The PDK used here is ASAP7 with modified .lib files: the timing, capacitance and power values were changed, while the .lef, .gds and wire RC files are unchanged. All results below are for the modified .lib, and differ from what the original PDK gives.

--- config.mk ---
export PLATFORM = asap7
export DESIGN_NAME = uart_rx_fifo
export DESIGN_NICKNAME = d
export VERILOG_FILES = /design/src/rtl/uart_rx_fifo_pkg.sv /design/src/rtl/uart_fifo_mem.sv /design/src/rtl/uart_rx_fifo.sv
export SDC_FILE = /design/constraint.sdc
export NUM_CORES = 1
export LEC_CHECK = 0
export ABC_AREA = 1
export BUFFER_PORTS_ARGS = -buffer_cell BUFx2_ASAP7_75t_R
export CORE_ASPECT_RATIO = 0.8
export CORE_MARGIN = 3
export CORE_UTILIZATION = 58
export CORNER = TC
export CTS_BUF_LIST = BUFx4_ASAP7_75t_R BUFx8_ASAP7_75t_R
export DETAILED_ROUTE_END_ITERATION = 10
export GPL_TIMING_DRIVEN = 1
export HOLD_SLACK_MARGIN = 6.0
export PLACE_DENSITY = 0.86
export SLEW_MARGIN = 10
export SYNTH_ARGS = -nofsm -noshare
export SYNTH_HDL_FRONTEND = slang
export SYNTH_SLANG_ARGS = --single-unit
export TC_NLDM_LIB_FILES = /design/modified/asap7sc7p5t_AO_RVT_TT_nldm_211120.lib /design/modified/asap7sc7p5t_INVBUF_RVT_TT_nldm_220122.lib /design/modified/asap7sc7p5t_OA_RVT_TT_nldm_211120.lib /design/modified/asap7sc7p5t_SIMPLE_RVT_TT_nldm_211120.lib /design/modified/asap7sc7p5t_SEQ_RVT_TT_nldm_220123.lib
--- constraint.sdc ---
# times in ps, capacitances in fF
create_clock -name clk -period 320 [get_ports clk]
set_input_delay 16 -clock clk [delete_from_list [all_inputs] [get_ports clk]]
set_output_delay 16 -clock clk [all_outputs]
set_load 0.5 [all_outputs]
--- src/rtl/uart_rx_fifo_pkg.sv ---
// Shared UART FIFO definitions: FCR trigger encodings with their decoded levels,
// entry flag positions above the character bits, and small helpers.
package uart_rx_fifo_pkg;

    localparam logic [1:0] TRIG_1  = 2'b00;
    localparam logic [1:0] TRIG_4  = 2'b01;
    localparam logic [1:0] TRIG_8  = 2'b10;
    localparam logic [1:0] TRIG_14 = 2'b11;

    localparam int TRIG_1_LVL  = 32'sd1;
    localparam int TRIG_4_LVL  = 32'sd4;
    localparam int TRIG_8_LVL  = 32'sd8;
    localparam int TRIG_14_LVL = 32'sd14;

    // Flag offsets above the DATA_W character bits of a stored entry
    localparam int ENT_PE = 32'sd0;
    localparam int ENT_FE = 32'sd1;
    localparam int ENT_BI = 32'sd2;

    // Levels scale with depth; the named levels above are the DEPTH=16 values
    function automatic int trig_decode(input logic [1:0] code, input int depth);
        int lvl;
        case (code)
            TRIG_1:  lvl = TRIG_1_LVL;
            TRIG_4:  lvl = depth / 32'sd4;
            TRIG_8:  lvl = depth / 32'sd2;
            TRIG_14: lvl = depth - 32'sd2;
            default: lvl = TRIG_1_LVL;
        endcase
        return lvl;
    endfunction

    function automatic logic any_flag(input logic [2:0] flags);
        return |flags;
    endfunction

endpackage

--- src/rtl/uart_fifo_mem.sv ---
// Register-array FIFO storage: one synchronous write port, one asynchronous read port.
// Contents are not reset; the owning FIFO masks its outputs while empty.
module uart_fifo_mem #(
    parameter int DEPTH = 16,
    parameter int WIDTH = 11
) (
    input  logic                     clk,
    input  logic                     we,
    input  logic [$clog2(DEPTH)-1:0] waddr,
    input  logic [WIDTH-1:0]         wdata,
    input  logic [$clog2(DEPTH)-1:0] raddr,
    output logic [WIDTH-1:0]         rdata
);

    logic [WIDTH-1:0] mem_r [DEPTH];

    // Write port
    always_ff @(posedge clk) begin
        if (we) begin
            mem_r[waddr] <= wdata;
        end
    end

    assign rdata = mem_r[raddr];

endmodule

--- src/rtl/uart_rx_fifo.sv ---
// UART receive FIFO: stores characters with pe/fe/bi flags, tracks occupancy and
// erroneous entries, and presents the head entry show-ahead.
module uart_rx_fifo
    import uart_rx_fifo_pkg::*;
#(
    parameter int DEPTH  = 16,
    parameter int DATA_W = 8
) (
    input  logic                     clk,
    input  logic                     rst_n,
    input  logic                     push,
    input  logic [DATA_W-1:0]        push_data,
    input  logic                     push_pe,
    input  logic                     push_fe,
    input  logic                     push_bi,
    input  logic                     pop,
    input  logic                     fifo_clr,
    input  logic [1:0]               trig_lvl,
    output logic [DATA_W-1:0]        rd_data,
    output logic                     dr,
    output logic                     below_level,
    output logic                     pe,
    output logic                     fe,
    output logic                     bi,
    output logic                     fifo_err,
    output logic                     overrun,
    output logic [$clog2(DEPTH):0]   count,
    output logic                     full
);

    localparam int AW = $clog2(DEPTH);
    localparam int CW = AW + 1;
    localparam int EW = DATA_W + 3;

    logic [AW-1:0] wr_ptr_r;
    logic [AW-1:0] rd_ptr_r;
    logic [CW-1:0] count_r;
    logic [CW-1:0] err_cnt_r;
    logic          overrun_r;

    logic          full_s;
    logic          head_vld_s;
    logic          push_ok_s;
    logic          pop_ok_s;
    logic          drop_s;
    logic          err_inc_s;
    logic          err_dec_s;
    logic [CW-1:0] count_nxt_s;
    logic [CW-1:0] err_cnt_nxt_s;
    logic [EW-1:0] wr_entry_s;
    logic [EW-1:0] rd_entry_s;
    logic [2:0]    head_flags_s;
    logic          below_s;

    assign full_s       = (count_r == CW'(DEPTH));
    assign head_vld_s   = (count_r != {CW{1'b0}});
    assign wr_entry_s   = {push_bi, push_fe, push_pe, push_data};
    assign head_flags_s = {rd_entry_s[DATA_W+ENT_BI], rd_entry_s[DATA_W+ENT_FE],
                           rd_entry_s[DATA_W+ENT_PE]};

    // Accept/drop decisions and next occupancy; a pop frees room for a push when full
    always_comb begin
        push_ok_s     = push && (!full_s || pop);
        pop_ok_s      = pop && head_vld_s;
        drop_s        = push && full_s && !pop;
        err_inc_s     = push_ok_s && any_flag({push_bi, push_fe, push_pe});
        err_dec_s     = pop_ok_s && any_flag(head_flags_s);
        count_nxt_s   = count_r;
        err_cnt_nxt_s = err_cnt_r;
        case ({push_ok_s, pop_ok_s})
            2'b10:   count_nxt_s = count_r + {{(CW-1){1'b0}}, 1'b1};
            2'b01:   count_nxt_s = count_r - {{(CW-1){1'b0}}, 1'b1};
            default: count_nxt_s = count_r;
        endcase
        case ({err_inc_s, err_dec_s})
            2'b10:   err_cnt_nxt_s = err_cnt_r + {{(CW-1){1'b0}}, 1'b1};
            2'b01:   err_cnt_nxt_s = err_cnt_r - {{(CW-1){1'b0}}, 1'b1};
            default: err_cnt_nxt_s = err_cnt_r;
        endcase
    end

    // Pointer, occupancy, error-count and overrun state; FCR clear discards same-cycle events
    always_ff @(posedge clk or negedge rst_n) begin
        if (!rst_n) begin
            wr_ptr_r  <= {AW{1'b0}};
            rd_ptr_r  <= {AW{1'b0}};
            count_r   <= {CW{1'b0}};
            err_cnt_r <= {CW{1'b0}};
            overrun_r <= 1'b0;
        end else if (fifo_clr) begin
            wr_ptr_r  <= {AW{1'b0}};
            rd_ptr_r  <= {AW{1'b0}};
            count_r   <= {CW{1'b0}};
            err_cnt_r <= {CW{1'b0}};
            overrun_r <= 1'b0;
        end else begin
            if (push_ok_s) begin
                wr_ptr_r <= wr_ptr_r + {{(AW-1){1'b0}}, 1'b1};
            end
            if (pop_ok_s) begin
                rd_ptr_r <= rd_ptr_r + {{(AW-1){1'b0}}, 1'b1};
            end
            count_r   <= count_nxt_s;
            err_cnt_r <= err_cnt_nxt_s;
            overrun_r <= drop_s;
        end
    end

    uart_fifo_mem #(
        .DEPTH (DEPTH),
        .WIDTH (EW)
    ) u_mem (
        .clk   (clk),
        .we    (push_ok_s && !fifo_clr),
        .waddr (wr_ptr_r),
        .wdata (wr_entry_s),
        .raddr (rd_ptr_r),
        .rdata (rd_entry_s)
    );

    // Trigger comparison follows trig_lvl combinationally
    always_comb begin
        below_s = (int'(count_r) < trig_decode(trig_lvl, DEPTH));
    end

    assign rd_data     = head_vld_s ? rd_entry_s[DATA_W-1:0] : {DATA_W{1'b0}};
    assign pe          = head_vld_s & head_flags_s[0];
    assign fe          = head_vld_s & head_flags_s[1];
    assign bi          = head_vld_s & head_flags_s[2];
    assign dr          = head_vld_s;
    assign below_level = below_s;
    assign fifo_err    = (err_cnt_r != {CW{1'b0}});
    assign overrun     = overrun_r;
    assign count       = count_r;
    assign full        = full_s;

endmodule

--- asap7_excerpts/config.mk ---
# Some lines of asap7/config.mk
# A value set with ?= is a default, which the design's own settings replace.
export DONT_USE_CELLS          = *x1p*_ASAP7* *xp*_ASAP7*
export DONT_USE_CELLS          += SDF* ICG*
export IO_PLACER_H             ?= M4
export IO_PLACER_V             ?= M5
export MIN_ROUTING_LAYER       ?= M2
export MIN_CLK_ROUTING_LAYER   ?= M4
export MAX_ROUTING_LAYER       ?= M7
--- asap7_excerpts/tech.lef ---
# Some lines of asap7/lef/asap7_tech_1x_201209.lef
LAYER M1
  TYPE ROUTING ;
  DIRECTION VERTICAL ;
  PITCH 0.036 ;
  WIDTH 0.018 ;
END M1
LAYER M2
  TYPE ROUTING ;
  DIRECTION HORIZONTAL ;
  WIDTH 0.018 ;
  PITCH 0.045 0.036 ;
END M2
LAYER M3
  TYPE ROUTING ;
  DIRECTION VERTICAL ;
  PITCH 0.036 ;
  WIDTH 0.018 ;
END M3
LAYER M4
  TYPE ROUTING ;
  DIRECTION HORIZONTAL ;
  PITCH 0.048 ;
  WIDTH 0.024 ;
END M4
LAYER M5
  TYPE ROUTING ;
  DIRECTION VERTICAL ;
  PITCH 0.048 ;
  WIDTH 0.024 ;
END M5
LAYER M6
  TYPE ROUTING ;
  DIRECTION HORIZONTAL ;
  PITCH 0.064 ;
  WIDTH 0.032 ;
END M6
LAYER M7
  TYPE ROUTING ;
  DIRECTION VERTICAL ;
  PITCH 0.064 ;
  WIDTH 0.032 ;
  TYPE ROUTING ;
  DIRECTION VERTICAL ;
END M7
# Some lines of asap7/lef/asap7sc7p5t_28_R_1x_220121a.lef
SITE asap7sc7p5t
  CLASS CORE ;
  SIZE 0.054 BY 0.270 ;
END asap7sc7p5t
--- asap7_excerpts/setRC.tcl ---
# Some lines of asap7/setRC.tcl
# Resistance in kohm and capacitance in fF, per um of wire. Final timing uses extracted values instead.
set_layer_rc -layer M2 -resistance 4.62311E-02 -capacitance 1.84542E-01
set_layer_rc -layer M3 -resistance 3.63251E-02 -capacitance 1.53955E-01
set_layer_rc -layer M4 -resistance 2.03083E-02 -capacitance 1.89434E-01
set_layer_rc -layer M5 -resistance 1.93005E-02 -capacitance 1.71593E-01
set_layer_rc -layer M6 -resistance 1.18619E-02 -capacitance 1.76146E-01
set_layer_rc -layer M7 -resistance 1.25311E-02 -capacitance 1.47030E-01
set_wire_rc -signal -resistance 3.23151E-02 -capacitance 1.73323E-01
set_wire_rc -clock -resistance 5.13971E-02 -capacitance 1.44549E-01
--- asap7_excerpts/modified/cells.lib ---
/* Modified .lib (not the original ASAP7 values) */
/* Excerpt of the modified library that the flow read. Cells: for some kinds of gate, the type with
   the most total area after synthesis. It also covers part of the worst setup path after synthesis.
   Some of that path's arcs have their delay table, with only the index points near the path's slews
   and loads. Of an arc's conditions, only those that set its delay on the path are kept. The other
   tables are samples, cut to their first index points. All files have the units and conditions of
   the first. Everything else is left out. */
/* /design/modified/asap7sc7p5t_AO_RVT_TT_nldm_211120.lib (modified) */
library (asap7sc7p5t_AO_RVT_TT_nldm_211120) {
  delay_model : table_lookup;
  capacitive_load_unit (1,ff);
  leakage_power_unit : "1pW";
  time_unit : "1ps";
  voltage_unit : "1V";
  nom_voltage : 0.7;
  lu_table_template (delay_template_7x7_x1) {
    variable_1 : input_net_transition;
    variable_2 : total_output_net_capacitance;
  }
  power_lut_template (power_template_7x7_x1) {
    variable_1 : input_transition_time;
    variable_2 : total_output_net_capacitance;
  }
  cell (AO21x1_ASAP7_75t_R) {
    area : 0.08748;
    leakage_power () {
      value : 155.306;
    }
    pin (Y) {
      direction : output;
      function : "(A1 * A2) + (B)";
      timing () {
        related_pin : "B";
        timing_sense : positive_unate;
        timing_type : combinational;
        when : "(!A1 * A2)";
        cell_fall (delay_template_7x7_x1) {
          index_1 ("10, 20");
          index_2 ("0.72, 1.44, 2.88");
          values ( \
            "16.5438, 18.8324, 22.78", \
            "18.463, 20.7364, 24.6906" \
          );
        }
      }
      internal_power () {
        related_pin : "B";
        when : "(!A1 * !A2)";
        rise_power (power_template_7x7_x1) {
          index_1 ("5, 10");
          index_2 ("0.72, 1.44");
          values ( \
            "0.0879326, 0.0914596", \
            "0.0843134, 0.0876412" \
          );
        }
      }
    }
    pin (A1) {
      direction : input;
      capacitance : 0.617188;
    }
    pin (A2) {
      direction : input;
      capacitance : 0.632722;
    }
    pin (B) {
      direction : input;
      capacitance : 0.633518;
    }
  }
}
/* /design/modified/asap7sc7p5t_INVBUF_RVT_TT_nldm_220122.lib (modified) */
library (asap7sc7p5t_INVBUF_RVT_TT_nldm_211120) {
  lu_table_template (delay_template_7x7_x1) {
    variable_1 : input_net_transition;
    variable_2 : total_output_net_capacitance;
  }
  cell (BUFx12f_ASAP7_75t_R) {
    area : 0.26244;
    pin (Y) {
      direction : output;
      function : "A";
      timing () {
        related_pin : "A";
        timing_sense : positive_unate;
        timing_type : combinational;
        cell_fall (delay_template_7x7_x1) {
          index_1 ("20, 40");
          index_2 ("5.76, 11.52, 23.04");
          values ( \
            "21.4063, 23.7409, 27.6312", \
            "27.3129, 29.7247, 33.7225" \
          );
        }
      }
    }
    pin (A) {
      direction : input;
      capacitance : 1.8743;
    }
  }
  cell (BUFx2_ASAP7_75t_R) {
    area : 0.0729;
    leakage_power () {
      value : 124.148;
    }
    pin (Y) {
      direction : output;
      function : "A";
    }
    pin (A) {
      direction : input;
      capacitance : 0.427423;
    }
  }
  cell (INVx1_ASAP7_75t_R) {
    area : 0.04374;
    leakage_power () {
      value : 45.5313;
    }
    pin (Y) {
      direction : output;
      function : "!A";
    }
    pin (A) {
      direction : input;
      capacitance : 0.452547;
    }
  }
  cell (INVx2_ASAP7_75t_R) {
    area : 0.05832;
    pin (Y) {
      direction : output;
      function : "!A";
      timing () {
        related_pin : "A";
        timing_sense : negative_unate;
        timing_type : combinational;
        cell_fall (delay_template_7x7_x1) {
          index_1 ("20, 40, 80");
          index_2 ("1.44, 2.88");
          values ( \
            "8.05988, 10.901", \
            "10.5838, 14.5107", \
            "13.8091, 19.2411" \
          );
        }
      }
    }
    pin (A) {
      direction : input;
      capacitance : 0.870751;
    }
  }
}
/* /design/modified/asap7sc7p5t_OA_RVT_TT_nldm_211120.lib (modified) */
library (asap7sc7p5t_OA_RVT_TT_nldm_211120) {
  lu_table_template (delay_template_7x7_x1) {
    variable_1 : input_net_transition;
    variable_2 : total_output_net_capacitance;
  }
  cell (OA21x2_ASAP7_75t_R) {
    area : 0.10206;
    leakage_power () {
      value : 156.483;
    }
    pin (Y) {
      direction : output;
      function : "(A1 * B) + (A2 * B)";
      timing () {
        related_pin : "A1";
        timing_sense : positive_unate;
        timing_type : combinational;
        cell_rise (delay_template_7x7_x1) {
          index_1 ("5, 10");
          index_2 ("1.44, 2.88, 5.76");
          values ( \
            "22.297, 26.1955, 32.9619", \
            "23.9047, 27.8005, 34.5585" \
          );
        }
      }
    }
    pin (A1) {
      direction : input;
      capacitance : 0.610152;
    }
    pin (A2) {
      direction : input;
      capacitance : 0.64338;
    }
    pin (B) {
      direction : input;
      capacitance : 0.629919;
    }
  }
}
/* /design/modified/asap7sc7p5t_SIMPLE_RVT_TT_nldm_211120.lib (modified) */
library (asap7sc7p5t_SIMPLE_RVT_TT_nldm_211120) {
  lu_table_template (delay_template_7x7_x1) {
    variable_1 : input_net_transition;
    variable_2 : total_output_net_capacitance;
  }
  power_lut_template (power_template_7x7_x1) {
    variable_1 : input_transition_time;
    variable_2 : total_output_net_capacitance;
  }
  cell (AND2x2_ASAP7_75t_R) {
    area : 0.08748;
    leakage_power () {
      value : 179.743;
    }
    pin (Y) {
      direction : output;
      function : "(A * B)";
      timing () {
        related_pin : "A";
        timing_sense : positive_unate;
        timing_type : combinational;
        cell_rise (delay_template_7x7_x1) {
          index_1 ("5, 10");
          index_2 ("1.44, 2.88, 5.76");
          values ( \
            "17.0708, 20.2186, 25.6877", \
            "18.1349, 21.2732, 26.7634" \
          );
        }
      }
    }
    pin (A) {
      direction : input;
      capacitance : 0.396327;
    }
    pin (B) {
      direction : input;
      capacitance : 0.431584;
    }
  }
  cell (FAx1_ASAP7_75t_R) {
    area : 0.20412;
    leakage_power () {
      value : 159.142;
    }
    pin (CON) {
      direction : output;
      function : "(!A * !B) + (!A * !CI) + (!B * !CI)";
      timing () {
        related_pin : "CI";
        timing_sense : negative_unate;
        timing_type : combinational;
        when : "(!A * B)";
        cell_rise (delay_template_7x7_x1) {
          index_1 ("10, 20");
          index_2 ("1.44, 2.88");
          values ( \
            "18.3731, 26.4888", \
            "20.5778, 28.6824" \
          );
        }
      }
    }
    pin (SN) {
      direction : output;
      function : "(A * B * !CI) + (A * !B * CI) + (!A * B * CI) + (!A * !B * !CI)";
    }
    pin (A) {
      direction : input;
      capacitance : 1.42503;
    }
    pin (B) {
      direction : input;
      capacitance : 1.55743;
    }
    pin (CI) {
      direction : input;
      capacitance : 1.16568;
    }
  }
  cell (NAND2x1_ASAP7_75t_R) {
    area : 0.08748;
    leakage_power () {
      value : 102.184;
    }
    pin (Y) {
      direction : output;
      function : "(!A) + (!B)";
      timing () {
        related_pin : "A";
        timing_sense : negative_unate;
        timing_type : combinational;
        cell_fall (delay_template_7x7_x1) {
          index_1 ("5, 10, 20, 40");
          index_2 ("1.44, 2.88");
          values ( \
            "6.70992, 9.61086", \
            "7.65842, 10.5756", \
            "9.19863, 12.3114", \
            "11.4164, 15.055" \
          );
        }
      }
      internal_power () {
        related_pin : "B";
        rise_power (power_template_7x7_x1) {
          index_1 ("5, 10, 20");
          index_2 ("0.72, 1.44");
          values ( \
            "0.12991, 0.135077", \
            "0.124799, 0.128848", \
            "0.119743, 0.122824" \
          );
        }
      }
    }
    pin (A) {
      direction : input;
      capacitance : 0.940674;
    }
    pin (B) {
      direction : input;
      capacitance : 0.940814;
    }
  }
  cell (NOR2x1_ASAP7_75t_R) {
    area : 0.08748;
    leakage_power () {
      value : 111.605;
    }
    pin (Y) {
      direction : output;
      function : "(!A * !B)";
      timing () {
        related_pin : "A";
        timing_sense : negative_unate;
        timing_type : combinational;
        cell_fall (delay_template_7x7_x1) {
          index_1 ("10, 20");
          index_2 ("0.72, 1.44");
          values ( \
            "10.8986, 13.4673", \
            "14.2074, 17.0839" \
          );
        }
      }
    }
    pin (A) {
      direction : input;
      capacitance : 0.741006;
    }
    pin (B) {
      direction : input;
      capacitance : 0.752713;
    }
  }
  cell (OR3x1_ASAP7_75t_R) {
    area : 0.08748;
    leakage_power () {
      value : 84.9564;
    }
    pin (Y) {
      direction : output;
      function : "(A) + (B) + (C)";
      timing () {
        related_pin : "A";
        timing_sense : positive_unate;
        timing_type : combinational;
        cell_rise (delay_template_7x7_x1) {
          index_1 ("5, 10, 20");
          index_2 ("0.72, 1.44");
          values ( \
            "15.6995, 19.3107", \
            "17.6769, 21.2812", \
            "21.0694, 24.6824" \
          );
        }
      }
    }
    pin (A) {
      direction : input;
      capacitance : 0.455462;
    }
    pin (B) {
      direction : input;
      capacitance : 0.425858;
    }
    pin (C) {
      direction : input;
      capacitance : 0.426078;
    }
  }
  cell (TIEHIx1_ASAP7_75t_R) {
    area : 0.04374;
    leakage_power () {
      value : 1.15742;
    }
    pin (H) {
      direction : output;
      function : "1";
    }
  }
  cell (XOR2x1_ASAP7_75t_R) {
    area : 0.17496;
    leakage_power () {
      value : 320.258;
    }
    pin (Y) {
      direction : output;
      function : "(A * !B) + (!A * B)";
    }
    pin (A) {
      direction : input;
      capacitance : 1.42786;
    }
    pin (B) {
      direction : input;
      capacitance : 1.43123;
    }
  }
  cell (XOR2x2_ASAP7_75t_R) {
    area : 0.16038;
    pin (Y) {
      direction : output;
      function : "(A * !B) + (!A * B)";
      timing () {
        related_pin : "B";
        timing_sense : negative_unate;
        timing_type : combinational;
        when : "A";
        cell_rise (delay_template_7x7_x1) {
          index_1 ("20, 40, 80");
          index_2 ("1.44, 2.88");
          values ( \
            "47.929, 52.7425", \
            "55.3919, 60.2889", \
            "66.042, 70.8528" \
          );
        }
      }
    }
    pin (A) {
      direction : input;
      capacitance : 0.865587;
    }
    pin (B) {
      direction : input;
      capacitance : 0.913709;
    }
  }
}
/* /design/modified/asap7sc7p5t_SEQ_RVT_TT_nldm_220123.lib (modified) */
library (asap7sc7p5t_SEQ_RVT_TT_nldm_220123) {
  lu_table_template (delay_template_7x7) {
    variable_1 : input_net_transition;
    variable_2 : total_output_net_capacitance;
  }
  power_lut_template (passive_power_template_7x1) {
    variable_1 : input_transition_time;
  }
  cell (DFFASRHQNx1_ASAP7_75t_R) {
    area : 0.37908;
    pin (QN) {
      direction : output;
      function : "IQN";
      timing () {
        related_pin : "CLK";
        timing_sense : non_unate;
        timing_type : rising_edge;
        cell_fall (delay_template_7x7) {
          index_1 ("5, 10");
          index_2 ("1.44, 2.88");
          values ( \
            "46.5064, 53.7729", \
            "47.8863, 55.1563" \
          );
        }
      }
    }
    pin (CLK) {
      direction : input;
      capacitance : 0.490673;
    }
    pin (D) {
      direction : input;
      capacitance : 0.59538;
    }
    pin (RESETN) {
      direction : input;
      capacitance : 0.784177;
    }
    pin (SETN) {
      direction : input;
      capacitance : 1.14422;
    }
    ff (IQN,IQNN) {
      clear : "!SETN";
      clocked_on : "CLK";
      next_state : "!D";
      preset : "!RESETN";
    }
  }
  cell (DFFHQNx1_ASAP7_75t_R) {
    area : 0.2916;
    leakage_power () {
      value : 174.6;
    }
    pin (QN) {
      direction : output;
      function : "IQN";
    }
    pin (CLK) {
      direction : input;
      capacitance : 0.50322;
      internal_power () {
        when : "(!D * !QN)";
        fall_power (passive_power_template_7x1) {
          index_1 ("5, 10");
          values ( \
            "0.321349, 0.319427" \
          );
        }
      }
    }
    pin (D) {
      direction : input;
      capacitance : 0.592351;
    }
    ff (IQN,IQNN) {
      clocked_on : "CLK";
      next_state : "!D";
    }
  }
}
Results with the modified .lib:
-- The excerpt's cells in the synthesized netlist
- cells by type (cell type ; number ; area of all instances (um2)):
    DFFHQNx1 ; 176 ; 51.322
    NAND2x1 ; 224 ; 19.596
    AO21x1 ; 153 ; 13.384
    NOR2x1 ; 127 ; 11.110
    OA21x2 ; 99 ; 10.104
    DFFASRHQNx1 ; 19 ; 7.203
    INVx1 ; 149 ; 6.517
    BUFx2 ; 46 ; 3.353
    BUFx12f ; 9 ; 2.362
    AND2x2 ; 10 ; 0.875
    INVx2 ; 15 ; 0.875
    OR3x1 ; 8 ; 0.700
    FAx1 ; 3 ; 0.612
    XOR2x1 ; 1 ; 0.175
    XOR2x2 ; 1 ; 0.160
    TIEHIx1 ; 1 ; 0.044
    other types (19) ; 176 ; 21.462
    all cells ; 1217 ; 149.853

-- Worst setup path after synthesis, arc by arc
OpenSTA, ideal clock, no wires.
- path type: reg2reg
- clock arrival at the launching flip-flop: 0.0 ps
- arc by arc (cell type ; timing arc ; transitions ; input transition (ps) ; load (fF) ; arc delay (ps)):
    DFFASRHQNx1 ; CLK to QN ; rise to fall ; 0.0 ; 1.87 ; 47.3
    BUFx12f ; A to Y ; fall to fall ; 24.7 ; 8.28 ; 23.8
    INVx8 ; A to Y ; fall to rise ; 10.4 ; 10.35 ; 9.4
    BUFx6f ; A to Y ; rise to rise ; 12.3 ; 7.87 ; 20.9
    AOI21x1 ; A2 to Y ; rise to fall ; 15.7 ; 1.07 ; 8.4
    AOI21x1 ; A2 to Y ; fall to rise ; 13.2 ; 1.07 ; 10.4
    AOI21x1 ; A2 to Y ; rise to fall ; 13.9 ; 0.94 ; 7.8
    NAND2x1 ; B to Y ; fall to rise ; 12.3 ; 0.94 ; 8.3
    NAND2x1 ; A to Y ; rise to fall ; 10.6 ; 2.05 ; 9.0
    INVx2 ; A to Y ; fall to rise ; 11.5 ; 2.50 ; 9.2
    NAND3x2 ; A to Y ; rise to fall ; 11.5 ; 3.45 ; 8.5
    NAND3x2 ; A to Y ; fall to rise ; 12.0 ; 5.63 ; 15.0
    INVx2 ; A to Y ; rise to fall ; 27.1 ; 1.77 ; 9.7
    FAx1 ; CI to CON ; fall to rise ; 10.3 ; 2.03 ; 21.8
    FAx1 ; CI to CON ; rise to fall ; 39.2 ; 0.91 ; 18.1
    XOR2x2 ; B to Y ; fall to rise ; 21.7 ; 1.35 ; 48.3
    NOR2x1 ; A to Y ; rise to fall ; 15.9 ; 0.63 ; 12.5
    AO21x1 ; B to Y ; fall to fall ; 12.1 ; 0.61 ; 16.6
    AO21x2 ; A1 to Y ; fall to fall ; 6.9 ; 0.59 ; 17.1
- arrival time: 322.1 ps
- required time: 313.8 ps
- path slack: -8.4 ps

Results with the modified .lib:
==> impl_metrics.csv <==
group,metric,value,unit
cells_and_area,syn2layout_area_growth,9.21,%
sta,slew_headroom,61.5,%
worst_hold_path,hold_start,"push_data[5]",
sta,fmax,3000,MHz
sta,skew,6.84,ps
clock_network,htreeDepth,4,
cells_and_area,nFillCells,1173,
pwr,power_density,11000,nW/µm²
grt,grt_max_degree,34,
yosys,synthFlopType,"DFFHQNx1",
sta,fin_ws,-13.1,ps
grt,grt_use_total,7.62,%
setup_path,reg2reg_slack,-13,ps
clock_network,cts_tree,"done",
worst_hold_path,min_path_type,"in2reg",
sta,grt_setup_unrepaired,"yes",
clock_network,insertion_delay,77,ps
yosys,yosys.area.top_type,"DFFHQNx1",
floorplan,start_util,59.5,%
yosys,synth_area,150,µm²
cells_and_area,antennaDiodeCount,0,
grt,grt_pass1_vias,9008,
cells_and_area,utilization,65.0,%
clock_network,clkSinkCount,195,
pwr,peakVddDrop,4880,µV
yosys,synth-seq-cells,195,
worst_hold_path,holdPathStages,5,
floorplan,die_area,488,µm²
cells_and_area,final_area,164,µm²
outcome,outcome,"finished, violations left",
setup_path,cp_slowest_stage_delay,47,ps
yosys,synth_most_common_cell,"NAND2x1",
sta,min_period,333,ps
floorplan,die_h,20.4,µm
cells_and_area,drive_above_1_share,24.6,%
setup_path,critPathCaptureType,"output port",
detailed_routing,wirelength,3120,µm
sta,final.setup.tns,-91.9,ps
place,dp_hpwl,2120,µm
yosys,ys_async_sr_fraction,9.74,%
detailed_routing,drt_iter0_drc,248,
job,maxCapViolCount,0,
setup_path,worstPathArrival,317,ps
setup_path,cpMostUsedCell,"AO21x1",
yosys,ys_top_cells_by_area,"DFFHQNx1 (34%), NAND2x1 (13%), AO21x1 (8.9%)",
setup_path,cp.buffers_inverters,4,
yosys,synth_top_area_share,34.2,%
clock_network,cts_made_buffers,17,
worst_hold_path,hold_end,"u_mem.mem_r[13][5]",
place,dp_slack,-4.49,ps
detailed_routing,routedWlPerCell,2.20,µm
clock_network,ctsRootBufferMaster,"BUFx4",
place,port_buffers,38,
setup_path,cp_max_fo,33,
setup_path,crit_type,"reg2out",
setup_path,worstSetupStartpointType,"flop",
sta,fin_crit_sh,104,%
yosys,seq_area_frac_synth,39.1,%
cells_and_area,nets,1323,
grt,grt_pass1_wl,4830,µm
detailed_routing,dr.pass1.iters,4,
yosys,ys_warn_count,1,
yosys,netlist_instances,1217,
floorplan,row_count,52,
setup_path,critPathTopFamily,"compound AO/OA/AOI/OAI gates",
floorplan,core_area,252,µm²
yosys,synthTopCellsByCount,"NAND2x1 (224), DFFHQNx1 (176), AO21x1 (153)",
grt,overflow,0,
floorplan,die_w,24.0,µm
floorplan,boundaryPins,39,
setup_path,r2r-end,"err_cnt_r[3]",
detailed_routing,vias,10400,
clock_network,clockBufferDepth,2,
detailed_routing,vias_per_cell,7.35,
detailed_routing,drc,0,
place,place_area,152,µm²
sta,finalSetupViolCount,10,
sta,tightest_slew,123,ps
pwr,power_leakage,152,nW
yosys,avgSynthCellArea,0.123,µm²
detailed_routing,detail-route-antenna-nets,0,
yosys,synth_cell_type_count,35,
sta,slew_viol_final,0,
outcome,violations,"negative setup slack",
setup_path,reg2reg_from,"rd_ptr_r[0]",
place,gp_congestion,0.572,
sta,hold_viol,0,
clock_network,clk_pin_slew,22,ps
setup_path,cp_slowest_cell,"DFFASRHQNx1",
setup_path,worstPathRequired,304,ps
setup_path,cp_cell_sequence,"BUFx6f > CKINVDCx10 > BUFx12f > OA21x2 > AO32x1 > AO21x1 > AO21x1 > AOI21x1 > BUFx2",
setup_path,reg2reg_depth,17,
-- area by class of cell --
type | instances | area (µm²) | area share, %
Clock buffer | 17 | 2.90 | 1.77
Clock inverter | 15 | 3.59 | 2.19
Inverter | 168 | 7.98 | 4.87
Multi-Input combinational cell | 768 | 74.5 | 45.5
Sequential cell | 195 | 58.5 | 35.8
Tap cell | 104 | 3.03 | 1.85
Tie cell | 19 | 0.831 | 0.508
Timing Repair Buffer | 133 | 12.3 | 7.51
-- flip-flops by register name (all words and copies together) (netlist names) --
register,cells
count,5
err_cnt_r,5
overrun,1
rd_ptr_r,4
u_mem.mem_r,176
wr_ptr_r,4
-- tightest hold or removal path, cell delays in order --
cell and delay (ps):
BUFx2 14, BUFx2 19, BUFx2 26, NOR2x1 15
AOI21x1 7
-- how the worst max path moves through the flow --
| stage | start | endpoint | slack, ps | cells past startpoint |
|---|---|---|---|---|
| 4_1_cts | rd_ptr_r[1] | rd_data[7] | -8 | 8 |
| 3_3_place_gp | rd_ptr_r[0] | err_cnt_r[3] | 1 | 17 |
| 5_1_grt | rd_ptr_r[0] | rd_data[7] | -19 | 9 |
| 3_5_place_dp | rd_ptr_r[0] | err_cnt_r[3] | -4 | 17 |
| 2_1_floorplan | rd_ptr_r[0] | err_cnt_r[3] | -6 | 18 |
| 6_report | rd_ptr_r[0] | rd_data[7] | -13 | 9 |
-- cells by family after synthesis --
family	share of synthesized area (%)
compound gates	24.0
xor+xnor	0.224
fa+ha+maj	0.409
buf+inv	11.2
flops	39.1
other cells	0.0292
simple gates	25.1
-- metal layers --
layer	GRT usage [%]	wire, µm	vias up
M1	-	-	3999
M2	19.0	1150	5548
M3	14.3	1410	807
M4	2.36	495	68
M5	1.33	62	6
M6	0	4	0
M7	0	0	-
-- repair_timing --
item,CTS,global route
gates resized for setup,31,0
cloned,2,0
hold buffers,39,1
endpoints found under the setup margin,9,10
setup buffers,2,1
hold endpoints to repair,99,1
-- through the flow --
stage / std cells / total power, mW / hold WS [ps]
floorplan: 1235 / 1.16 / -0.930
global placement: 1342 / 1.29 / 38.1
detailed placement: 1342 / 1.29 / 38.5
CTS: 1417 / 1.80 / 6.27
global route: 1419 / 1.87 / 6.59
finish: 1419 / 1.81 / 8.37
-- power breakdown --
group	internal (mW)	leakage, nW	switching, mW
clock	0.182	6.11	0.298
combinational	0.343	115	0.475
sequential	0.466	31.5	0.0434
total	0.991	152	0.816
-- layout by cell type (no fill, tap or decap), drive strengths merged --
cell type,count
NAND2,237
DFFHQN,176
INV,174
AO21,160
BUF,150
NOR2,130
OA21,99
AOI21,60
AO32,24
DFFASRHQN,19
TIEHI,19
AOI22,13
AND2,13
CKINVDC,9
OR3,8
AND3,6
NAND3,6
AND4,3
FA,3
OR4,2
XOR2,2
OR5,1
OAI21,1
Note: power is estimated with default switching activity, not from simulation.
